[config.mk]
export PLATFORM = asap7
export DESIGN_NAME = stat_accum
export DESIGN_NICKNAME = d
export VERILOG_FILES = /design/src/rtl/stat_pkg.sv /design/src/rtl/stat_lane.sv /design/src/rtl/stat_accum.sv
export SDC_FILE = /design/constraint.sdc
export NUM_CORES = 2
export LEC_CHECK = 0
export BUFFER_PORTS_ARGS = -buffer_cell BUFx2_ASAP7_75t_R
export CORE_MARGIN = 1
export CORE_UTILIZATION = 50
export CORNER = BC
export CTS_BUF_LIST = BUFx8_ASAP7_75t_R
export DETAILED_ROUTE_END_ITERATION = 6
export PLACE_DENSITY = 0.71
export SKIP_CTS_REPAIR_TIMING = 1
export SYNTH_ARGS = -nofsm -noshare
export SYNTH_HDL_FRONTEND = slang
export SYNTH_SLANG_ARGS = --single-unit
[constraint.sdc]
# times in ps, capacitances in fF
create_clock -name clk -period 1439 [get_ports clk]
set_input_delay 287.8 -clock clk [delete_from_list [all_inputs] [get_ports clk]]
set_output_delay 287.8 -clock clk [all_outputs]
set_load 5 [all_outputs]
[src/rtl/stat_pkg.sv]
// Shared types and helpers for the multi-channel statistics accumulator.
package stat_pkg;

  // Snapshot sequencer: wait for a request, then copy one lane to the outputs.
  typedef enum logic [0:0] {
    SNAP_IDLE    = 1'b0,
    SNAP_CAPTURE = 1'b1
  } snap_state_t;

  // Saturating adds are done on a wide carrier word and clamped to the real
  // width. Callers must keep their operand widths below SAT_MAX_W.
  localparam int SAT_MAX_W = 128;
  typedef logic [SAT_MAX_W-1:0] sat_word_t;

  localparam sat_word_t SAT_ONE = {{(SAT_MAX_W-1){1'b0}}, 1'b1};

  // Empty-lane values; lanes slice off the width they need.
  localparam sat_word_t EMPTY_ACC = {SAT_MAX_W{1'b0}};
  localparam sat_word_t EMPTY_CNT = {SAT_MAX_W{1'b0}};
  localparam sat_word_t EMPTY_MIN = {SAT_MAX_W{1'b1}};
  localparam sat_word_t EMPTY_MAX = {SAT_MAX_W{1'b0}};
  localparam logic      EMPTY_OVF = 1'b0;

  // a + b clamped to w bits of all-ones. Bit SAT_MAX_W of the result is the
  // clamp flag; bits [w-1:0] carry the (possibly clamped) sum. Both operands
  // must already fit in w bits.
  function automatic logic [SAT_MAX_W:0] sat_add(input sat_word_t a,
                                                 input sat_word_t b,
                                                 input int        w);
    logic [SAT_MAX_W:0] lim;
    logic [SAT_MAX_W:0] full;
    lim  = ({{SAT_MAX_W{1'b0}}, 1'b1} << w) - {{SAT_MAX_W{1'b0}}, 1'b1};
    full = {1'b0, a} + {1'b0, b};
    if (full > lim) begin
      sat_add = {1'b1, lim[SAT_MAX_W-1:0]};
    end else begin
      sat_add = {1'b0, full[SAT_MAX_W-1:0]};
    end
  endfunction

endpackage

[src/rtl/stat_lane.sv]
// One channel's statistics registers: sum, sum of squares, count, min, max
// and a sticky saturation flag. Clear beats load-with-sample beats update.
module stat_lane
  import stat_pkg::*;
#(
  parameter int DATA_W = 16,
  parameter int ACC_W  = 64,
  parameter int CNT_W  = 32
) (
  input  logic                clk,
  input  logic                nreset,
  input  logic                upd,
  input  logic [DATA_W-1:0]   data,
  input  logic [2*DATA_W-1:0] square,
  input  logic                clr,
  input  logic                clr_load,
  output logic [ACC_W-1:0]    sum,
  output logic [ACC_W-1:0]    sumsq,
  output logic [CNT_W-1:0]    count,
  output logic [DATA_W-1:0]   min,
  output logic [DATA_W-1:0]   max,
  output logic                ovf
);

  logic [ACC_W-1:0]  sum_q, sum_d;
  logic [ACC_W-1:0]  sumsq_q, sumsq_d;
  logic [CNT_W-1:0]  count_q, count_d;
  logic [DATA_W-1:0] min_q, min_d;
  logic [DATA_W-1:0] max_q, max_d;
  logic              ovf_q, ovf_d;

  logic [SAT_MAX_W:0] sum_inc_s;
  logic [SAT_MAX_W:0] sumsq_inc_s;
  logic [SAT_MAX_W:0] cnt_inc_s;
  logic               unused_hi_s;

  assign sum_inc_s   = sat_add(sat_word_t'(sum_q),   sat_word_t'(data),   ACC_W);
  assign sumsq_inc_s = sat_add(sat_word_t'(sumsq_q), sat_word_t'(square), ACC_W);
  assign cnt_inc_s   = sat_add(sat_word_t'(count_q), SAT_ONE,             CNT_W);

  // Upper carrier bits are always zero after clamping; fold them away.
  assign unused_hi_s = ^{sum_inc_s[SAT_MAX_W-1:ACC_W],
                         sumsq_inc_s[SAT_MAX_W-1:ACC_W],
                         cnt_inc_s[SAT_MAX_W-1:CNT_W]};

  // Next lane state: empty, restart from one sample, accumulate, or hold.
  always_comb begin
    sum_d   = sum_q;
    sumsq_d = sumsq_q;
    count_d = count_q;
    min_d   = min_q;
    max_d   = max_q;
    ovf_d   = ovf_q;
    if (clr) begin
      sum_d   = EMPTY_ACC[ACC_W-1:0];
      sumsq_d = EMPTY_ACC[ACC_W-1:0];
      count_d = EMPTY_CNT[CNT_W-1:0];
      min_d   = EMPTY_MIN[DATA_W-1:0];
      max_d   = EMPTY_MAX[DATA_W-1:0];
      ovf_d   = EMPTY_OVF;
    end else if (clr_load) begin
      // A single sample can never reach all-ones, so no clamp is possible.
      sum_d   = ACC_W'(data);
      sumsq_d = ACC_W'(square);
      count_d = SAT_ONE[CNT_W-1:0];
      min_d   = data;
      max_d   = data;
      ovf_d   = EMPTY_OVF;
    end else if (upd) begin
      sum_d   = sum_inc_s[ACC_W-1:0];
      sumsq_d = sumsq_inc_s[ACC_W-1:0];
      count_d = cnt_inc_s[CNT_W-1:0];
      min_d   = (data < min_q) ? data : min_q;
      max_d   = (data > max_q) ? data : max_q;
      ovf_d   = ovf_q | sum_inc_s[SAT_MAX_W] | sumsq_inc_s[SAT_MAX_W]
                      | cnt_inc_s[SAT_MAX_W];
    end else begin
      ovf_d   = ovf_q;
    end
  end

  // Lane registers, empty out of reset.
  always_ff @(posedge clk or negedge nreset) begin
    if (!nreset) begin
      sum_q   <= EMPTY_ACC[ACC_W-1:0];
      sumsq_q <= EMPTY_ACC[ACC_W-1:0];
      count_q <= EMPTY_CNT[CNT_W-1:0];
      min_q   <= EMPTY_MIN[DATA_W-1:0];
      max_q   <= EMPTY_MAX[DATA_W-1:0];
      ovf_q   <= EMPTY_OVF;
    end else begin
      sum_q   <= sum_d;
      sumsq_q <= sumsq_d;
      count_q <= count_d;
      min_q   <= min_d;
      max_q   <= max_d;
      ovf_q   <= ovf_d;
    end
  end

  assign sum   = sum_q;
  assign sumsq = sumsq_q;
  assign count = count_q;
  assign min   = min_q;
  assign max   = max_q;
  assign ovf   = ovf_q;

endmodule

[src/rtl/stat_accum.sv]
// Multi-channel streaming statistics accumulator: a registered input stage,
// CH lanes, and a two-state snapshot sequencer with optional clear-on-read.
module stat_accum
  import stat_pkg::*;
#(
  parameter  int DATA_W = 16,
  parameter  int CH     = 4,
  parameter  int ACC_W  = 64,
  parameter  int CNT_W  = 32,
  localparam int CH_W   = (CH > 1) ? $clog2(CH) : 1
) (
  input  logic              clk,
  input  logic              nreset,
  input  logic              en,
  input  logic              in_valid,
  input  logic [CH_W-1:0]   in_ch,
  input  logic [DATA_W-1:0] in_data,
  input  logic              clear,
  input  logic              snap_req,
  input  logic [CH_W-1:0]   snap_ch,
  input  logic              snap_clr,
  output logic              snap_busy,
  output logic              out_valid,
  output logic [ACC_W-1:0]  out_sum,
  output logic [ACC_W-1:0]  out_sumsq,
  output logic [CNT_W-1:0]  out_count,
  output logic [DATA_W-1:0] out_min,
  output logic [DATA_W-1:0] out_max,
  output logic              out_ovf
);

  localparam logic [CH_W:0] CH_LIM = (CH_W+1)'(CH);

  // ---- stage 1 ----
  logic                s1_valid_q, s1_valid_d;
  logic [CH_W-1:0]     s1_ch_q, s1_ch_d;
  logic [DATA_W-1:0]   s1_data_q, s1_data_d;
  logic [2*DATA_W-1:0] s1_sq_q, s1_sq_d;
  logic                in_hit_s;

  assign in_hit_s = ({1'b0, in_ch} < CH_LIM);

  // Accept a sample when enabled and addressed to an existing channel.
  always_comb begin
    s1_valid_d = in_valid & en & in_hit_s;
    if (s1_valid_d) begin
      s1_ch_d   = in_ch;
      s1_data_d = in_data;
      s1_sq_d   = (2*DATA_W)'(in_data) * (2*DATA_W)'(in_data);
    end else begin
      s1_ch_d   = s1_ch_q;
      s1_data_d = s1_data_q;
      s1_sq_d   = s1_sq_q;
    end
  end

  // Stage-1 registers.
  always_ff @(posedge clk or negedge nreset) begin
    if (!nreset) begin
      s1_valid_q <= 1'b0;
      s1_ch_q    <= {CH_W{1'b0}};
      s1_data_q  <= {DATA_W{1'b0}};
      s1_sq_q    <= {(2*DATA_W){1'b0}};
    end else begin
      s1_valid_q <= s1_valid_d;
      s1_ch_q    <= s1_ch_d;
      s1_data_q  <= s1_data_d;
      s1_sq_q    <= s1_sq_d;
    end
  end

  // ---- snapshot sequencer ----
  snap_state_t     state_q, state_d;
  logic [CH_W-1:0] snap_ch_q, snap_ch_d;
  logic            snap_clr_q, snap_clr_d;
  logic            capture_s;
  logic            snap_hit_s;

  assign capture_s  = (state_q == SNAP_CAPTURE);
  assign snap_hit_s = ({1'b0, snap_ch_q} < CH_LIM);

  // Latch a request in IDLE; CAPTURE always lasts exactly one cycle.
  always_comb begin
    state_d    = state_q;
    snap_ch_d  = snap_ch_q;
    snap_clr_d = snap_clr_q;
    case (state_q)
      SNAP_IDLE: begin
        if (snap_req) begin
          state_d    = SNAP_CAPTURE;
          snap_ch_d  = snap_ch;
          snap_clr_d = snap_clr;
        end else begin
          state_d    = SNAP_IDLE;
        end
      end
      SNAP_CAPTURE: state_d = SNAP_IDLE;
      default:      state_d = SNAP_IDLE;
    endcase
  end

  // Sequencer registers; reset aborts any outstanding snapshot.
  always_ff @(posedge clk or negedge nreset) begin
    if (!nreset) begin
      state_q    <= SNAP_IDLE;
      snap_ch_q  <= {CH_W{1'b0}};
      snap_clr_q <= 1'b0;
    end else begin
      state_q    <= state_d;
      snap_ch_q  <= snap_ch_d;
      snap_clr_q <= snap_clr_d;
    end
  end

  assign snap_busy = capture_s;

  // ---- lanes ----
  logic [ACC_W-1:0]  lane_sum_s   [CH];
  logic [ACC_W-1:0]  lane_sumsq_s [CH];
  logic [CNT_W-1:0]  lane_count_s [CH];
  logic [DATA_W-1:0] lane_min_s   [CH];
  logic [DATA_W-1:0] lane_max_s   [CH];
  logic [CH-1:0]     lane_ovf_s;
  logic [CH-1:0]     upd_s, cor_s, clr_s, load_s;

  for (genvar gi = 0; gi < CH; gi++) begin : g_lane
    // A clear-on-read that meets a sample for the same lane restarts the
    // lane from that sample, so it is neither lost nor counted twice.
    assign upd_s[gi]  = s1_valid_q && (s1_ch_q == CH_W'(gi));
    assign cor_s[gi]  = capture_s && snap_clr_q && snap_hit_s && (snap_ch_q == CH_W'(gi));
    assign clr_s[gi]  = clear || (cor_s[gi] && !upd_s[gi]);
    assign load_s[gi] = cor_s[gi] && upd_s[gi];

    stat_lane #(
      .DATA_W (DATA_W),
      .ACC_W  (ACC_W),
      .CNT_W  (CNT_W)
    ) u_lane (
      .clk      (clk),
      .nreset   (nreset),
      .upd      (upd_s[gi]),
      .data     (s1_data_q),
      .square   (s1_sq_q),
      .clr      (clr_s[gi]),
      .clr_load (load_s[gi]),
      .sum      (lane_sum_s[gi]),
      .sumsq    (lane_sumsq_s[gi]),
      .count    (lane_count_s[gi]),
      .min      (lane_min_s[gi]),
      .max      (lane_max_s[gi]),
      .ovf      (lane_ovf_s[gi])
    );
  end

  // ---- output mux and registers ----
  logic [ACC_W-1:0]  sel_sum_s, sel_sumsq_s;
  logic [CNT_W-1:0]  sel_count_s;
  logic [DATA_W-1:0] sel_min_s, sel_max_s;
  logic              sel_ovf_s;

  // Pick the requested lane; a nonexistent channel reads as empty with ovf set.
  always_comb begin
    sel_sum_s   = EMPTY_ACC[ACC_W-1:0];
    sel_sumsq_s = EMPTY_ACC[ACC_W-1:0];
    sel_count_s = EMPTY_CNT[CNT_W-1:0];
    sel_min_s   = EMPTY_MIN[DATA_W-1:0];
    sel_max_s   = EMPTY_MAX[DATA_W-1:0];
    sel_ovf_s   = 1'b1;
    if (snap_hit_s) begin
      sel_sum_s   = lane_sum_s[snap_ch_q];
      sel_sumsq_s = lane_sumsq_s[snap_ch_q];
      sel_count_s = lane_count_s[snap_ch_q];
      sel_min_s   = lane_min_s[snap_ch_q];
      sel_max_s   = lane_max_s[snap_ch_q];
      sel_ovf_s   = lane_ovf_s[snap_ch_q];
    end else begin
      sel_ovf_s   = 1'b1;
    end
  end

  logic              out_valid_q, out_valid_d;
  logic [ACC_W-1:0]  out_sum_q, out_sum_d, out_sumsq_q, out_sumsq_d;
  logic [CNT_W-1:0]  out_count_q, out_count_d;
  logic [DATA_W-1:0] out_min_q, out_min_d, out_max_q, out_max_d;
  logic              out_ovf_q, out_ovf_d;

  // Load the outputs from pre-edge lane values in CAPTURE, hold otherwise.
  always_comb begin
    out_valid_d = capture_s;
    if (capture_s) begin
      out_sum_d   = sel_sum_s;
      out_sumsq_d = sel_sumsq_s;
      out_count_d = sel_count_s;
      out_min_d   = sel_min_s;
      out_max_d   = sel_max_s;
      out_ovf_d   = sel_ovf_s;
    end else begin
      out_sum_d   = out_sum_q;
      out_sumsq_d = out_sumsq_q;
      out_count_d = out_count_q;
      out_min_d   = out_min_q;
      out_max_d   = out_max_q;
      out_ovf_d   = out_ovf_q;
    end
  end

  // Output registers; out_min resets to all-ones, everything else to zero.
  always_ff @(posedge clk or negedge nreset) begin
    if (!nreset) begin
      out_valid_q <= 1'b0;
      out_sum_q   <= {ACC_W{1'b0}};
      out_sumsq_q <= {ACC_W{1'b0}};
      out_count_q <= {CNT_W{1'b0}};
      out_min_q   <= {DATA_W{1'b1}};
      out_max_q   <= {DATA_W{1'b0}};
      out_ovf_q   <= 1'b0;
    end else begin
      out_valid_q <= out_valid_d;
      out_sum_q   <= out_sum_d;
      out_sumsq_q <= out_sumsq_d;
      out_count_q <= out_count_d;
      out_min_q   <= out_min_d;
      out_max_q   <= out_max_d;
      out_ovf_q   <= out_ovf_d;
    end
  end

  assign out_valid = out_valid_q;
  assign out_sum   = out_sum_q;
  assign out_sumsq = out_sumsq_q;
  assign out_count = out_count_q;
  assign out_min   = out_min_q;
  assign out_max   = out_max_q;
  assign out_ovf   = out_ovf_q;

endmodule

[asap7_excerpts/config.mk]
# Some lines of asap7/config.mk
# A value set with ?= is a default, which the design's own settings replace.
export DONT_USE_CELLS          = *x1p*_ASAP7* *xp*_ASAP7*
export DONT_USE_CELLS          += SDF* ICG*
export MIN_ROUTING_LAYER       ?= M2
export MIN_CLK_ROUTING_LAYER   ?= M4
export MAX_ROUTING_LAYER       ?= M7
[asap7_excerpts/tech.lef]
# Some lines of asap7/lef/asap7_tech_1x_201209.lef
LAYER M1
  TYPE ROUTING ;
  DIRECTION VERTICAL ;
  PITCH 0.036 ;
  WIDTH 0.018 ;
END M1
LAYER M2
  TYPE ROUTING ;
  DIRECTION HORIZONTAL ;
  WIDTH 0.018 ;
  PITCH 0.045 0.036 ;
END M2
LAYER M3
  TYPE ROUTING ;
  DIRECTION VERTICAL ;
  PITCH 0.036 ;
  WIDTH 0.018 ;
END M3
LAYER M4
  TYPE ROUTING ;
  DIRECTION HORIZONTAL ;
  PITCH 0.048 ;
  WIDTH 0.024 ;
END M4
LAYER M5
  TYPE ROUTING ;
  DIRECTION VERTICAL ;
  PITCH 0.048 ;
  WIDTH 0.024 ;
END M5
LAYER M6
  TYPE ROUTING ;
  DIRECTION HORIZONTAL ;
  PITCH 0.064 ;
  WIDTH 0.032 ;
END M6
LAYER M7
  TYPE ROUTING ;
  DIRECTION VERTICAL ;
  PITCH 0.064 ;
  WIDTH 0.032 ;
  TYPE ROUTING ;
  DIRECTION VERTICAL ;
END M7
# Some lines of asap7/lef/asap7sc7p5t_28_R_1x_220121a.lef
SITE asap7sc7p5t
  CLASS CORE ;
  SIZE 0.054 BY 0.270 ;
END asap7sc7p5t
[asap7_excerpts/setRC.tcl]
# Some lines of asap7/setRC.tcl
# Resistance in kohm and capacitance in fF, per um of wire. Final timing uses extracted values instead.
set_layer_rc -layer M2 -resistance 4.62311E-02 -capacitance 1.84542E-01
set_layer_rc -layer M3 -resistance 3.63251E-02 -capacitance 1.53955E-01
set_layer_rc -layer M4 -resistance 2.03083E-02 -capacitance 1.89434E-01
set_layer_rc -layer M5 -resistance 1.93005E-02 -capacitance 1.71593E-01
set_layer_rc -layer M6 -resistance 1.18619E-02 -capacitance 1.76146E-01
set_layer_rc -layer M7 -resistance 1.25311E-02 -capacitance 1.47030E-01
set_wire_rc -signal -resistance 3.23151E-02 -capacitance 1.73323E-01
set_wire_rc -clock -resistance 5.13971E-02 -capacitance 1.44549E-01
[asap7_excerpts/cells.lib]
/* Excerpt of the cell library that the flow read, with its values unchanged. Cells: for some kinds
   of gate, the type with the most instances after synthesis. Some cells of the worst setup path
   after layout are included. Some of that path's arcs have their delay table, in full. Where
   several tables fit an arc's edges, the slowest sets its delay; tables that set no delay on this
   path are left out. Units and nominal conditions, the same in each file, are given once. Other
   cells, attributes and tables are omitted. */
/* asap7/lib/NLDM/asap7sc7p5t_AO_RVT_FF_nldm_211120.lib.gz */
library (asap7sc7p5t_AO_RVT_FF_nldm_211120) {
  delay_model : table_lookup;
  capacitive_load_unit (1,ff);
  leakage_power_unit : "1pW";
  time_unit : "1ps";
  voltage_unit : "1V";
  nom_temperature : 0;
  nom_voltage : 0.77;
  operating_conditions (PVT_0P77V_0C) {
    process : 1;
    temperature : 0;
    voltage : 0.77;
  }
  cell (AO21x1_ASAP7_75t_R) {
    area : 0.08748;
    leakage_power () {
      value : 82.0151;
    }
    pin (Y) {
      direction : output;
      function : "(A1 * A2) + (B)";
    }
    pin (A1) {
      direction : input;
      capacitance : 0.620008;
    }
    pin (A2) {
      direction : input;
      capacitance : 0.634173;
    }
    pin (B) {
      direction : input;
      capacitance : 0.634463;
    }
  }
}
/* asap7/lib/NLDM/asap7sc7p5t_INVBUF_RVT_FF_nldm_220122.lib.gz */
library (asap7sc7p5t_INVBUF_RVT_FF_nldm_211120) {
  lu_table_template (delay_template_7x7_x1) {
    variable_1 : input_net_transition;
    variable_2 : total_output_net_capacitance;
  }
  cell (INVx1_ASAP7_75t_R) {
    area : 0.04374;
    leakage_power () {
      value : 32.6162;
    }
    pin (Y) {
      direction : output;
      function : "!A";
      timing () {
        related_pin : "A";
        timing_sense : negative_unate;
        timing_type : combinational;
        cell_fall (delay_template_7x7_x1) {
          index_1 ("5, 10, 20, 40, 80, 160, 320");
          index_2 ("0.72, 1.44, 2.88, 5.76, 11.52, 23.04, 46.08");
          values ( \
            "4.69356, 6.37879, 9.72935, 16.3992, 29.7051, 56.2699, 109.458", \
            "5.91043, 7.93671, 11.3697, 17.9746, 31.2557, 57.8164, 110.967", \
            "7.4414, 10.1602, 14.3589, 21.2492, 34.4354, 61.0358, 114.182", \
            "9.35102, 13.0167, 18.6943, 27.2499, 40.9069, 67.4718, 120.526", \
            "11.6061, 16.525, 24.021, 35.6269, 53.035, 80.1167, 133.667", \
            "14.0438, 20.6049, 30.6629, 45.8437, 69.4384, 104.651, 159.314", \
            "15.9662, 24.7547, 38.2493, 58.9832, 90.5531, 137.12, 207.424" \
          );
        }
      }
    }
    pin (A) {
      direction : input;
      capacitance : 0.683716;
    }
  }
}
/* asap7/lib/NLDM/asap7sc7p5t_OA_RVT_FF_nldm_211120.lib.gz */
library (asap7sc7p5t_OA_RVT_FF_nldm_211120) {
  lu_table_template (delay_template_7x7_x1) {
    variable_1 : input_net_transition;
    variable_2 : total_output_net_capacitance;
  }
  cell (OA211x2_ASAP7_75t_R) {
    area : 0.11664;
    pin (Y) {
      direction : output;
      function : "(A1 * B * C) + (A2 * B * C)";
      timing () {
        related_pin : "A1";
        timing_sense : positive_unate;
        timing_type : combinational;
        cell_fall (delay_template_7x7_x1) {
          index_1 ("5, 10, 20, 40, 80, 160, 320");
          index_2 ("1.44, 2.88, 5.76, 11.52, 23.04, 46.08, 92.16");
          values ( \
            "22.3442, 25.1284, 29.6738, 37.3822, 51.3795, 78.402, 132.084", \
            "23.382, 26.1797, 30.7215, 38.4405, 52.4282, 79.4527, 133.122", \
            "25.5373, 28.3181, 32.8476, 40.5566, 54.5544, 81.5686, 135.231", \
            "29.6306, 32.4652, 37.0322, 44.7566, 58.7274, 85.7134, 139.375", \
            "35.9326, 38.8888, 43.6299, 51.5342, 65.6721, 92.6947, 146.304", \
            "45.5305, 48.688, 53.6975, 61.8847, 76.2066, 103.418, 157.27", \
            "60.4809, 63.9684, 69.401, 77.8479, 92.7163, 119.754, 173.453" \
          );
        }
      }
    }
    pin (A1) {
      direction : input;
      capacitance : 0.541166;
    }
    pin (A2) {
      direction : input;
      capacitance : 0.570419;
    }
    pin (B) {
      direction : input;
      capacitance : 0.437017;
    }
    pin (C) {
      direction : input;
      capacitance : 0.447261;
    }
  }
}
/* asap7/lib/NLDM/asap7sc7p5t_SIMPLE_RVT_FF_nldm_211120.lib.gz */
library (asap7sc7p5t_SIMPLE_RVT_FF_nldm_250407) {
  lu_table_template (delay_template_7x7) {
    variable_1 : input_net_transition;
    variable_2 : total_output_net_capacitance;
  }
  cell (FAx1_ASAP7_75t_R) {
    area : 0.20412;
    pin (CON) {
      direction : output;
      function : "(!A * !B) + (!A * !CI) + (!B * !CI)";
      timing () {
        related_pin : "B";
        timing_sense : negative_unate;
        timing_type : combinational;
        when : "(!A * CI)";
        cell_rise (delay_template_7x7) {
          index_1 ("5, 10, 20, 40, 80, 160, 320");
          index_2 ("0.72, 1.44, 2.88, 5.76, 11.52, 23.04, 46.08");
          values ( \
            "14.9759, 18.8182, 26.2972, 41.0202, 70.279, 128.663, 245.347", \
            "16.3148, 20.2073, 27.7432, 42.5337, 71.8352, 130.242, 246.927", \
            "19.2649, 23.1567, 30.7468, 45.6211, 74.9843, 133.427, 250.156", \
            "24.4961, 29.095, 36.9912, 51.918, 81.3386, 139.82, 256.619", \
            "31.6941, 37.6216, 47.7828, 64.6741, 94.174, 152.795, 269.568", \
            "41.9526, 49.5705, 62.6041, 84.5851, 119.745, 178.89, 295.66", \
            "57.4258, 66.7997, 83.5005, 111.883, 157.553, 229.452, 348.176" \
          );
        }
      }
    }
    pin (SN) {
      direction : output;
      function : "(A * B * !CI) + (A * !B * CI) + (!A * B * CI) + (!A * !B * !CI)";
    }
    pin (A) {
      direction : input;
      capacitance : 2.04328;
    }
    pin (B) {
      direction : input;
      capacitance : 2.24198;
    }
    pin (CI) {
      direction : input;
      capacitance : 1.65129;
    }
  }
}
/* asap7/lib/NLDM/asap7sc7p5t_SEQ_RVT_FF_nldm_220123.lib */
library (asap7sc7p5t_SEQ_RVT_FF_nldm_220123) {
  cell (DFFASRHQNx1_ASAP7_75t_R) {
    area : 0.37908;
    leakage_power () {
      value : 190.671;
    }
    pin (QN) {
      direction : output;
      function : "IQN";
    }
    pin (CLK) {
      direction : input;
      capacitance : 0.503152;
    }
    pin (D) {
      direction : input;
      capacitance : 0.623429;
    }
    pin (RESETN) {
      direction : input;
      capacitance : 0.802909;
    }
    pin (SETN) {
      direction : input;
      capacitance : 1.16446;
    }
    ff (IQN,IQNN) {
      clear : "!SETN";
      clocked_on : "CLK";
      next_state : "!D";
      preset : "!RESETN";
    }
  }
}
# Word level (Yosys, flattened, before mapping)
# Index checks and enable logic that the tools add are counted.
# totals
n_memories	0
reg_bits	1021
latch_bits	0
output_inout_bits	195
mem_bits_ro	0
elab_cells	253
ram_bits	0
# classes
n_reduce_logical	48
mul	1
bitwise_logic	15
n_mux	111
n_shift	0
magnitude_cmp	22
eq_ne	6
addsub	12
div_mod_pow	0
# op_table
op	count
two-way mux 64 bit	28
two-way mux 129 bit	12
> comparator 129 x 64 -> 1 bit, second input constant	8
two-way mux 16 bit	36
> comparator 129 x 32 -> 1 bit, second input constant	4
two-way mux 32 bit	14
adder 64 x 16 -> 65 bit	4
adder 64 x 32 -> 65 bit	4
binary-select mux 64 bit (select 2 bit)	2
adder 32 x 1 -> 33 bit, second input constant	4
binary-select mux 16 bit (select 2 bit)	2
binary-select mux 32 bit (select 2 bit)	1
> comparator 16 bit	4
< comparator 16 bit	4
nonzero test 3 bit	12
multiplier 16 x 16 -> 32 bit	1
AND reduction 2 bit	9
logical AND 1 bit	17
two-way mux 1 bit	14
bitwise OR 1 bit	12
== test 2 bit, second input constant	4
== test 2 x 1 -> 1 bit, second input constant	2
zero test 1 bit	4
zero test 2 bit	2
8 further kinds	11

# Longest topological paths before layout
# depth
depth_word	9
ltp_mapped	28
depth_no_buf	25

# Modules after synthesis
# Synthesis repeated with hierarchy kept, for this count alone.
# unflattened
cells_unflattened	10117
area_unflattened_um2	1261.141
# by_module_without_submodules
module	cells_per_inst	area_each_um2	instances
stat_lane at g_lane[0].u_lane ...	1880	233.659	3
stat_accum	2645	329.144	1
stat_lane at g_lane[3].u_lane	1832	231.020	1

# Worst setup path after synthesis
# No wires, ideal clock.
# synth_path
kind	input to register
from	in in_data[6]
to	reg s1_sq_q[30]
path_stages	26
slack_ps	499.1
t_arrival_ps	925.3
setup_time_ps	14.7
cell_sequence	BUFx2 BUFx2 BUFx2 NAND2x1 FAx1 FAx1 INVx1 XNOR2x2 AO221x1 INVx1 FAx1 INVx1 FAx1 MAJx2 OA211x2 OA22x2 OA21x2 OA21x2 OA211x2 OR3x1 OA211x2 OR2x2 AO21x1 AO21x1 XNOR2x2 OA21x2
# synth_via
elab_chain_cells	1
# synth_lines
element	line	text
start, declared	stat_accum.sv:17	input logic [DATA_W-1:0] in_data,
multiplier 16 x 16 -> 32 bit	stat_accum.sv:49	s1_sq_d = (2*DATA_W)'(in_data) * (2*DATA_W)'(in_data);
end signal, assigned	stat_accum.sv:63	s1_sq_q <= {(2*DATA_W){1'b0}};
end signal, assigned	stat_accum.sv:68	s1_sq_q <= s1_sq_d;
end, declared	stat_accum.sv:38	logic [2*DATA_W-1:0] s1_sq_q, s1_sq_d;
# No other way between the ends.
# A chain may end at the register's enable or synchronous reset.

# Worst setup path after layout
# layout_path
from	in in_data[2]
to	reg s1_sq_q[30]
# The elaborated chain is that of the path after synthesis.

# Cells and area after synthesis, for the excerpt's cell types
# synth_cells_by_type
cell_type	count	total_area_um2
DFFASRHQNx1	1019	386.283
INVx1	922	40.328
AO21x1	816	71.384
OA211x2	440	51.322
FAx1	114	23.270
types not in the excerpt (44)	5606	593.931
all cells	8917	1166.517

# Cell delays on the worst setup path of the routed design
# Extracted parasitics: loads include the wires, and delays are computed at the effective capacitance, not at the whole load.
# layout_path_start
kind	input to register
input_arrival_ps	287.8
# layout_arcs
cell_type	arc	edge_in_out	input_wire_delay_ps	in_slew_ps	fanout	output_load_fF	arc_delay_ps	t_out_ps
BUFx2	A -> Y	rise -> rise	0.0	0.1	26	23.89	38.2	326.1
AND2x2	B -> Y	rise -> rise	8.1	83.4	4	4.04	31.2	365.4
INVx1	A -> Y	rise -> fall	0.5	18.0	2	2.94	13.8	379.6
FAx1	A -> SN	fall -> fall	0.2	18.5	1	2.41	51.0	430.9
FAx1	B -> CON	fall -> rise	0.3	51.5	2	1.94	34.5	465.6
FAx1	CON -> SN	rise -> fall	0.0	44.1	2	1.94	20.6	486.2
INVx1	A -> Y	fall -> rise	0.2	43.3	2	1.81	17.4	503.8
XNOR2x2	A -> Y	rise -> fall	0.1	21.6	1	0.99	27.7	531.6
AO221x1	C -> Y	fall -> fall	0.2	7.4	5	5.21	33.9	565.6
INVx1	A -> Y	fall -> rise	0.8	32.3	4	4.64	24.4	590.8
FAx1	A -> SN	rise -> fall	0.4	35.1	3	2.69	58.4	649.7
INVx1	A -> Y	fall -> rise	0.2	56.8	2	3.54	26.9	676.8
(+2 left out)	--	--	--	--	--	--	--	--
OA211x2	A2 -> Y	fall -> fall	0.2	11.3	1	0.83	22.7	755.4
OA22x2	B2 -> Y	fall -> fall	0.1	9.5	2	2.18	21.3	776.7
OA21x2	A1 -> Y	fall -> fall	0.3	12.4	2	1.73	19.0	796.1
OA21x2	A1 -> Y	fall -> fall	0.1	8.9	4	3.73	21.2	817.4
OA211x2	A1 -> Y	fall -> fall	0.7	14.6	1	0.67	22.9	841.0
OR3x1	B -> Y	fall -> fall	0.0	9.2	4	3.57	28.5	869.6
OA211x2	A1 -> Y	fall -> fall	0.4	23.2	2	1.77	26.8	896.7
OR2x2	B -> Y	fall -> fall	0.1	12.0	1	0.73	17.1	914.0
AO21x1	A2 -> Y	fall -> fall	0.1	6.2	1	0.72	13.8	927.9
AO21x1	A2 -> Y	fall -> fall	0.1	7.3	1	0.98	14.9	942.8
XNOR2x2	B -> Y	fall -> rise	0.1	8.5	1	0.72	20.2	963.1
OA21x2	A2 -> Y	rise -> rise	0.1	6.8	1	0.69	14.4	977.5
# layout_path_end
t_arrival_ps	977.5
t_required_ps	1504.8
slack_ps	527.3

==> impl_results.md <==
- Crit path kind: in -> reg
- Worst Path Max Fanout: 26
- Post-Syn Instances: a little under 9k
- CTS H-tree lvls: 3
- Clock buffer count from CTS: 117
- Comb pwr share: 0.571
- Reg area: 386 sq um
- Number of global-route vias before repair: 79.7k
- Xor-xnor portion of the synthesized cell area: 0.0749
- Unrepaired setup endpoints after global routing: false
- Initial Utilization: 0.503
- Synth async-reset ratio: 1.00
- Multi-input logic area: around 680 sq um
- Inst Count DP: between 9k and 10k
- FP Rows: 178
- Crit path launch type: input pin
- Switch share: 0.411
- Clock Power Share: 0.205
- GPL Wtd Cong: ~0.61
- Die W: 50.3 microns
- Yosys reg bits: about 1.0k
- Max Cap Viol: 0
- 1st-pass router iterations: 6
- Wirelength per Cell: around 3.2 microns
- Sw Pwr: approximately 1.8 mW
- Top cell type's share of synthesized area: 0.331
- Total Routing Usage GR: 0.146
- Syn. warnings: 1
- Clock Skew: between 8 and 9 ps
- Worst hold path type: reg -> reg
- Flop pwr share: 0.224
- Port Buffers: between 200 and 250
- Outcome: finished clean
- Final min period: a little over 900 ps
- Most frequent cells in the layout: DFFASRHQNx1, TIEHIx1, INVx1
- Compound-Gate Fraction of Synth Area: 0.275
- Fillers: 11.8k
- Largest net degree at the start of global routing: around 130
- Final hold viol count: 0
- CTS tree: built
- Post-synthesis adder-cell area fraction: 0.0490
- Area Growth Syn to Fin: 4.85%
- Top FF cell, synth: DFFASRHQNx1
- Synth area leader: DFFASRHQNx1
- Synth Area per Inst: about 0.13 sq um
- Clk sinks: about 1k
- Pwr dens: approximately 3500 mW/mm^2
- Critical Path RT: 1505 ps
- Fmax: 1100 MHz
- Vias: between 90k and 100k
- Core footprint: 0.00232 sq mm
- Non-filler cells, final: ~10k
- WP data arrival: ~980 ps
- Root Buffer: BUFx8
- Internal power: around 2.5 mW
- CTS clk-pin slew, worst paths: between 10 and 15 ps
- Crit. End Element: flip-flop
- Final period utilization: 0.634
- Final WL: between 30,000 and 40,000 microns
- Via density per instance: 9.12
- Max-slew headroom: 0.0881
- Crit-path slowest cell: FAx1
- Main combinational cell family by area after synthesis: compound AO/OA/AOI/OAI gates
- Synth top area cells: DFFASRHQNx1, AO21x1, OA21x2
- Standby leakage power: ~700 nW
- Final-stage net count: 9,746
- Post-synthesis sequential area ratio: 0.331
- Worst VDD drop: between 3 and 4 mV
- Synth unique cells: ~50
- Slew @ Worst Pin: between 200 and 300 ps
- Finish-stage setup viols: 0
- First-pass GRT wire length: around 47,000 microns
- CTS max path bufs: 3
- Clock Latency Late Sink: around 84 ps
- Die ar.: roughly 0.0025 sq mm
- Diodes inserted: 0
- Synthesized cell area: between 0.001 and 0.0015 sq mm
- # IOs: 222
- CP peak stage delay: between 50 and 60 ps
- Number of routed nets with antenna violations: 0
- Simple-gate share of the synthesized area: 0.187
- DRC viols: 0
- Setup_tns: 0 ps
- Final Max Tran Viols: 0
- Die height: 50.3 microns
- Starting DRT DRC Count: approximately 2.8k
- Final HPWL DP: 21,900 microns
- Share of cells above drive strength 1: 0.303
- Remaining global-route overflow: 0
-- layer usage --
layer  up-vias  global-route usage  part of all wire  routed length [microns]
M3        8319               0.305              0.50                    16100
M6           0                   0           0.00062                       20
M4         658              0.0393              0.15                     4910
M7           -                   0                 0                        0
M1       31331                   -                 -                        -
M2       52233               0.344              0.32                    10400
M5          13              0.0270             0.027                      864
-- power by group through the flow --
stage               clock network, mW  registers [mW]  logic (mW)
floorplan                           0           0.875        2.26
global placement                    0           0.970        2.41
detailed placement                  0           0.972        2.43
CTS                             0.881           0.956        2.43
global route                    0.916           0.964        2.53
finish                          0.879           0.959        2.44
-- synthesized netlist by cell type, drive strengths merged (114+ instances only) --
cell type,instances
OA21,525
NAND2,488
XNOR2,316
MAJ,258
OR3,478
NOR2,227
DFFASRHQN,1019
INV,928
AOI21,238
XOR2,229
BUF,755
OR2,262
AND3,238
AO32,173
OA211,440
AO21,816
AO221,140
AND2,336
FA,114
OR4,258
OAI21,289
-- sequential cells by signal, summed over array words and instances, names as in the netlist, 2 cells and up --
| signal | flops |
|---|---|
| g_lane.u_lane.count | 128 |
| g_lane.u_lane.max | 64 |
| g_lane.u_lane.min | 64 |
| g_lane.u_lane.ovf | 4 |
| g_lane.u_lane.sum | 256 |
| g_lane.u_lane.sumsq | 256 |
| out_count | 32 |
| out_max | 16 |
| out_min | 16 |
| out_sum | 64 |
| out_sumsq | 64 |
| s1_ch_q | 2 |
| s1_data_q | 16 |
| s1_sq_q | 30 |
| snap_ch_q | 2 |
-- metrics by stage --
stage | area (sq um) | hold slack, ps | setup slack [ps] | power [mW] | utilization
detailed placement | 1190 | 38.6 | 452 | 3.40 | 0.515
CTS | 1220 | 39.1 | 546 | 4.27 | 0.528
floorplan | 1210 | 37.3 | 499 | 3.13 | -
global placement | 1190 | 38.4 | 467 | 3.38 | 0.515
global route | 1220 | 39.7 | 512 | 4.41 | 0.528
finish | 1220 | 38.8 | 527 | 4.28 | 0.528
-- area by class of cell --
class,count,share of cell area
Clock buffer,144,0.0206
Clock inverter,72,0.00321
Inverter,928,0.0334
Multi-Input combinational cell,6214,0.560
Sequential cell,1019,0.316
Tap cell,446,0.0106
Tie cell,1019,0.0364
Timing Repair Buffer,306,0.0204
-- path summary, 6_finish.rpt --
kind	from	to	slack [ps]	cells after the start
min reg2reg	out_sumsq[20]$_DFFE_PN0P_	out_sumsq[20]$_DFFE_PN0P_	39	1
min	out_sumsq[20]$_DFFE_PN0P_	out_sumsq[20]$_DFFE_PN0P_	39	1
max in group asynchronous	nreset	g_lane[1].u_lane.min[12]$_DFFE_PN1P_	926	3
min in group asynchronous	nreset	out_sum[41]$_DFFE_PN0P_	214	1
max reg2reg	s1_data_q[0]$_DFFE_PN0P_	g_lane[0].u_lane.sumsq[15]$_DFFE_PN0P_	811	15
max	in_data[2]	s1_sq_q[30]$_DFFE_PN0P_	527	25
-- cells by family after synthesis --
group / after synthesis
AO/OA/AOI/OAI: 2889
AND/OR/NAND/NOR: 2408
buffers and inverters: 1683
flip-flops: 1019
XOR/XNOR: 545
adder cells (fa/ha/maj): 372
other: 1
-- critical path, delay by kind of cell --
family,cells,cell delay [ps]
AOI/OAI and AO/OA,10,211
xor gates and xnor gates,2,48
and+or+nand+nor,3,77
buffers and inverters,5,121
adders and majority gates,5,220
Note: power is estimated with default switching activity, not from simulation.
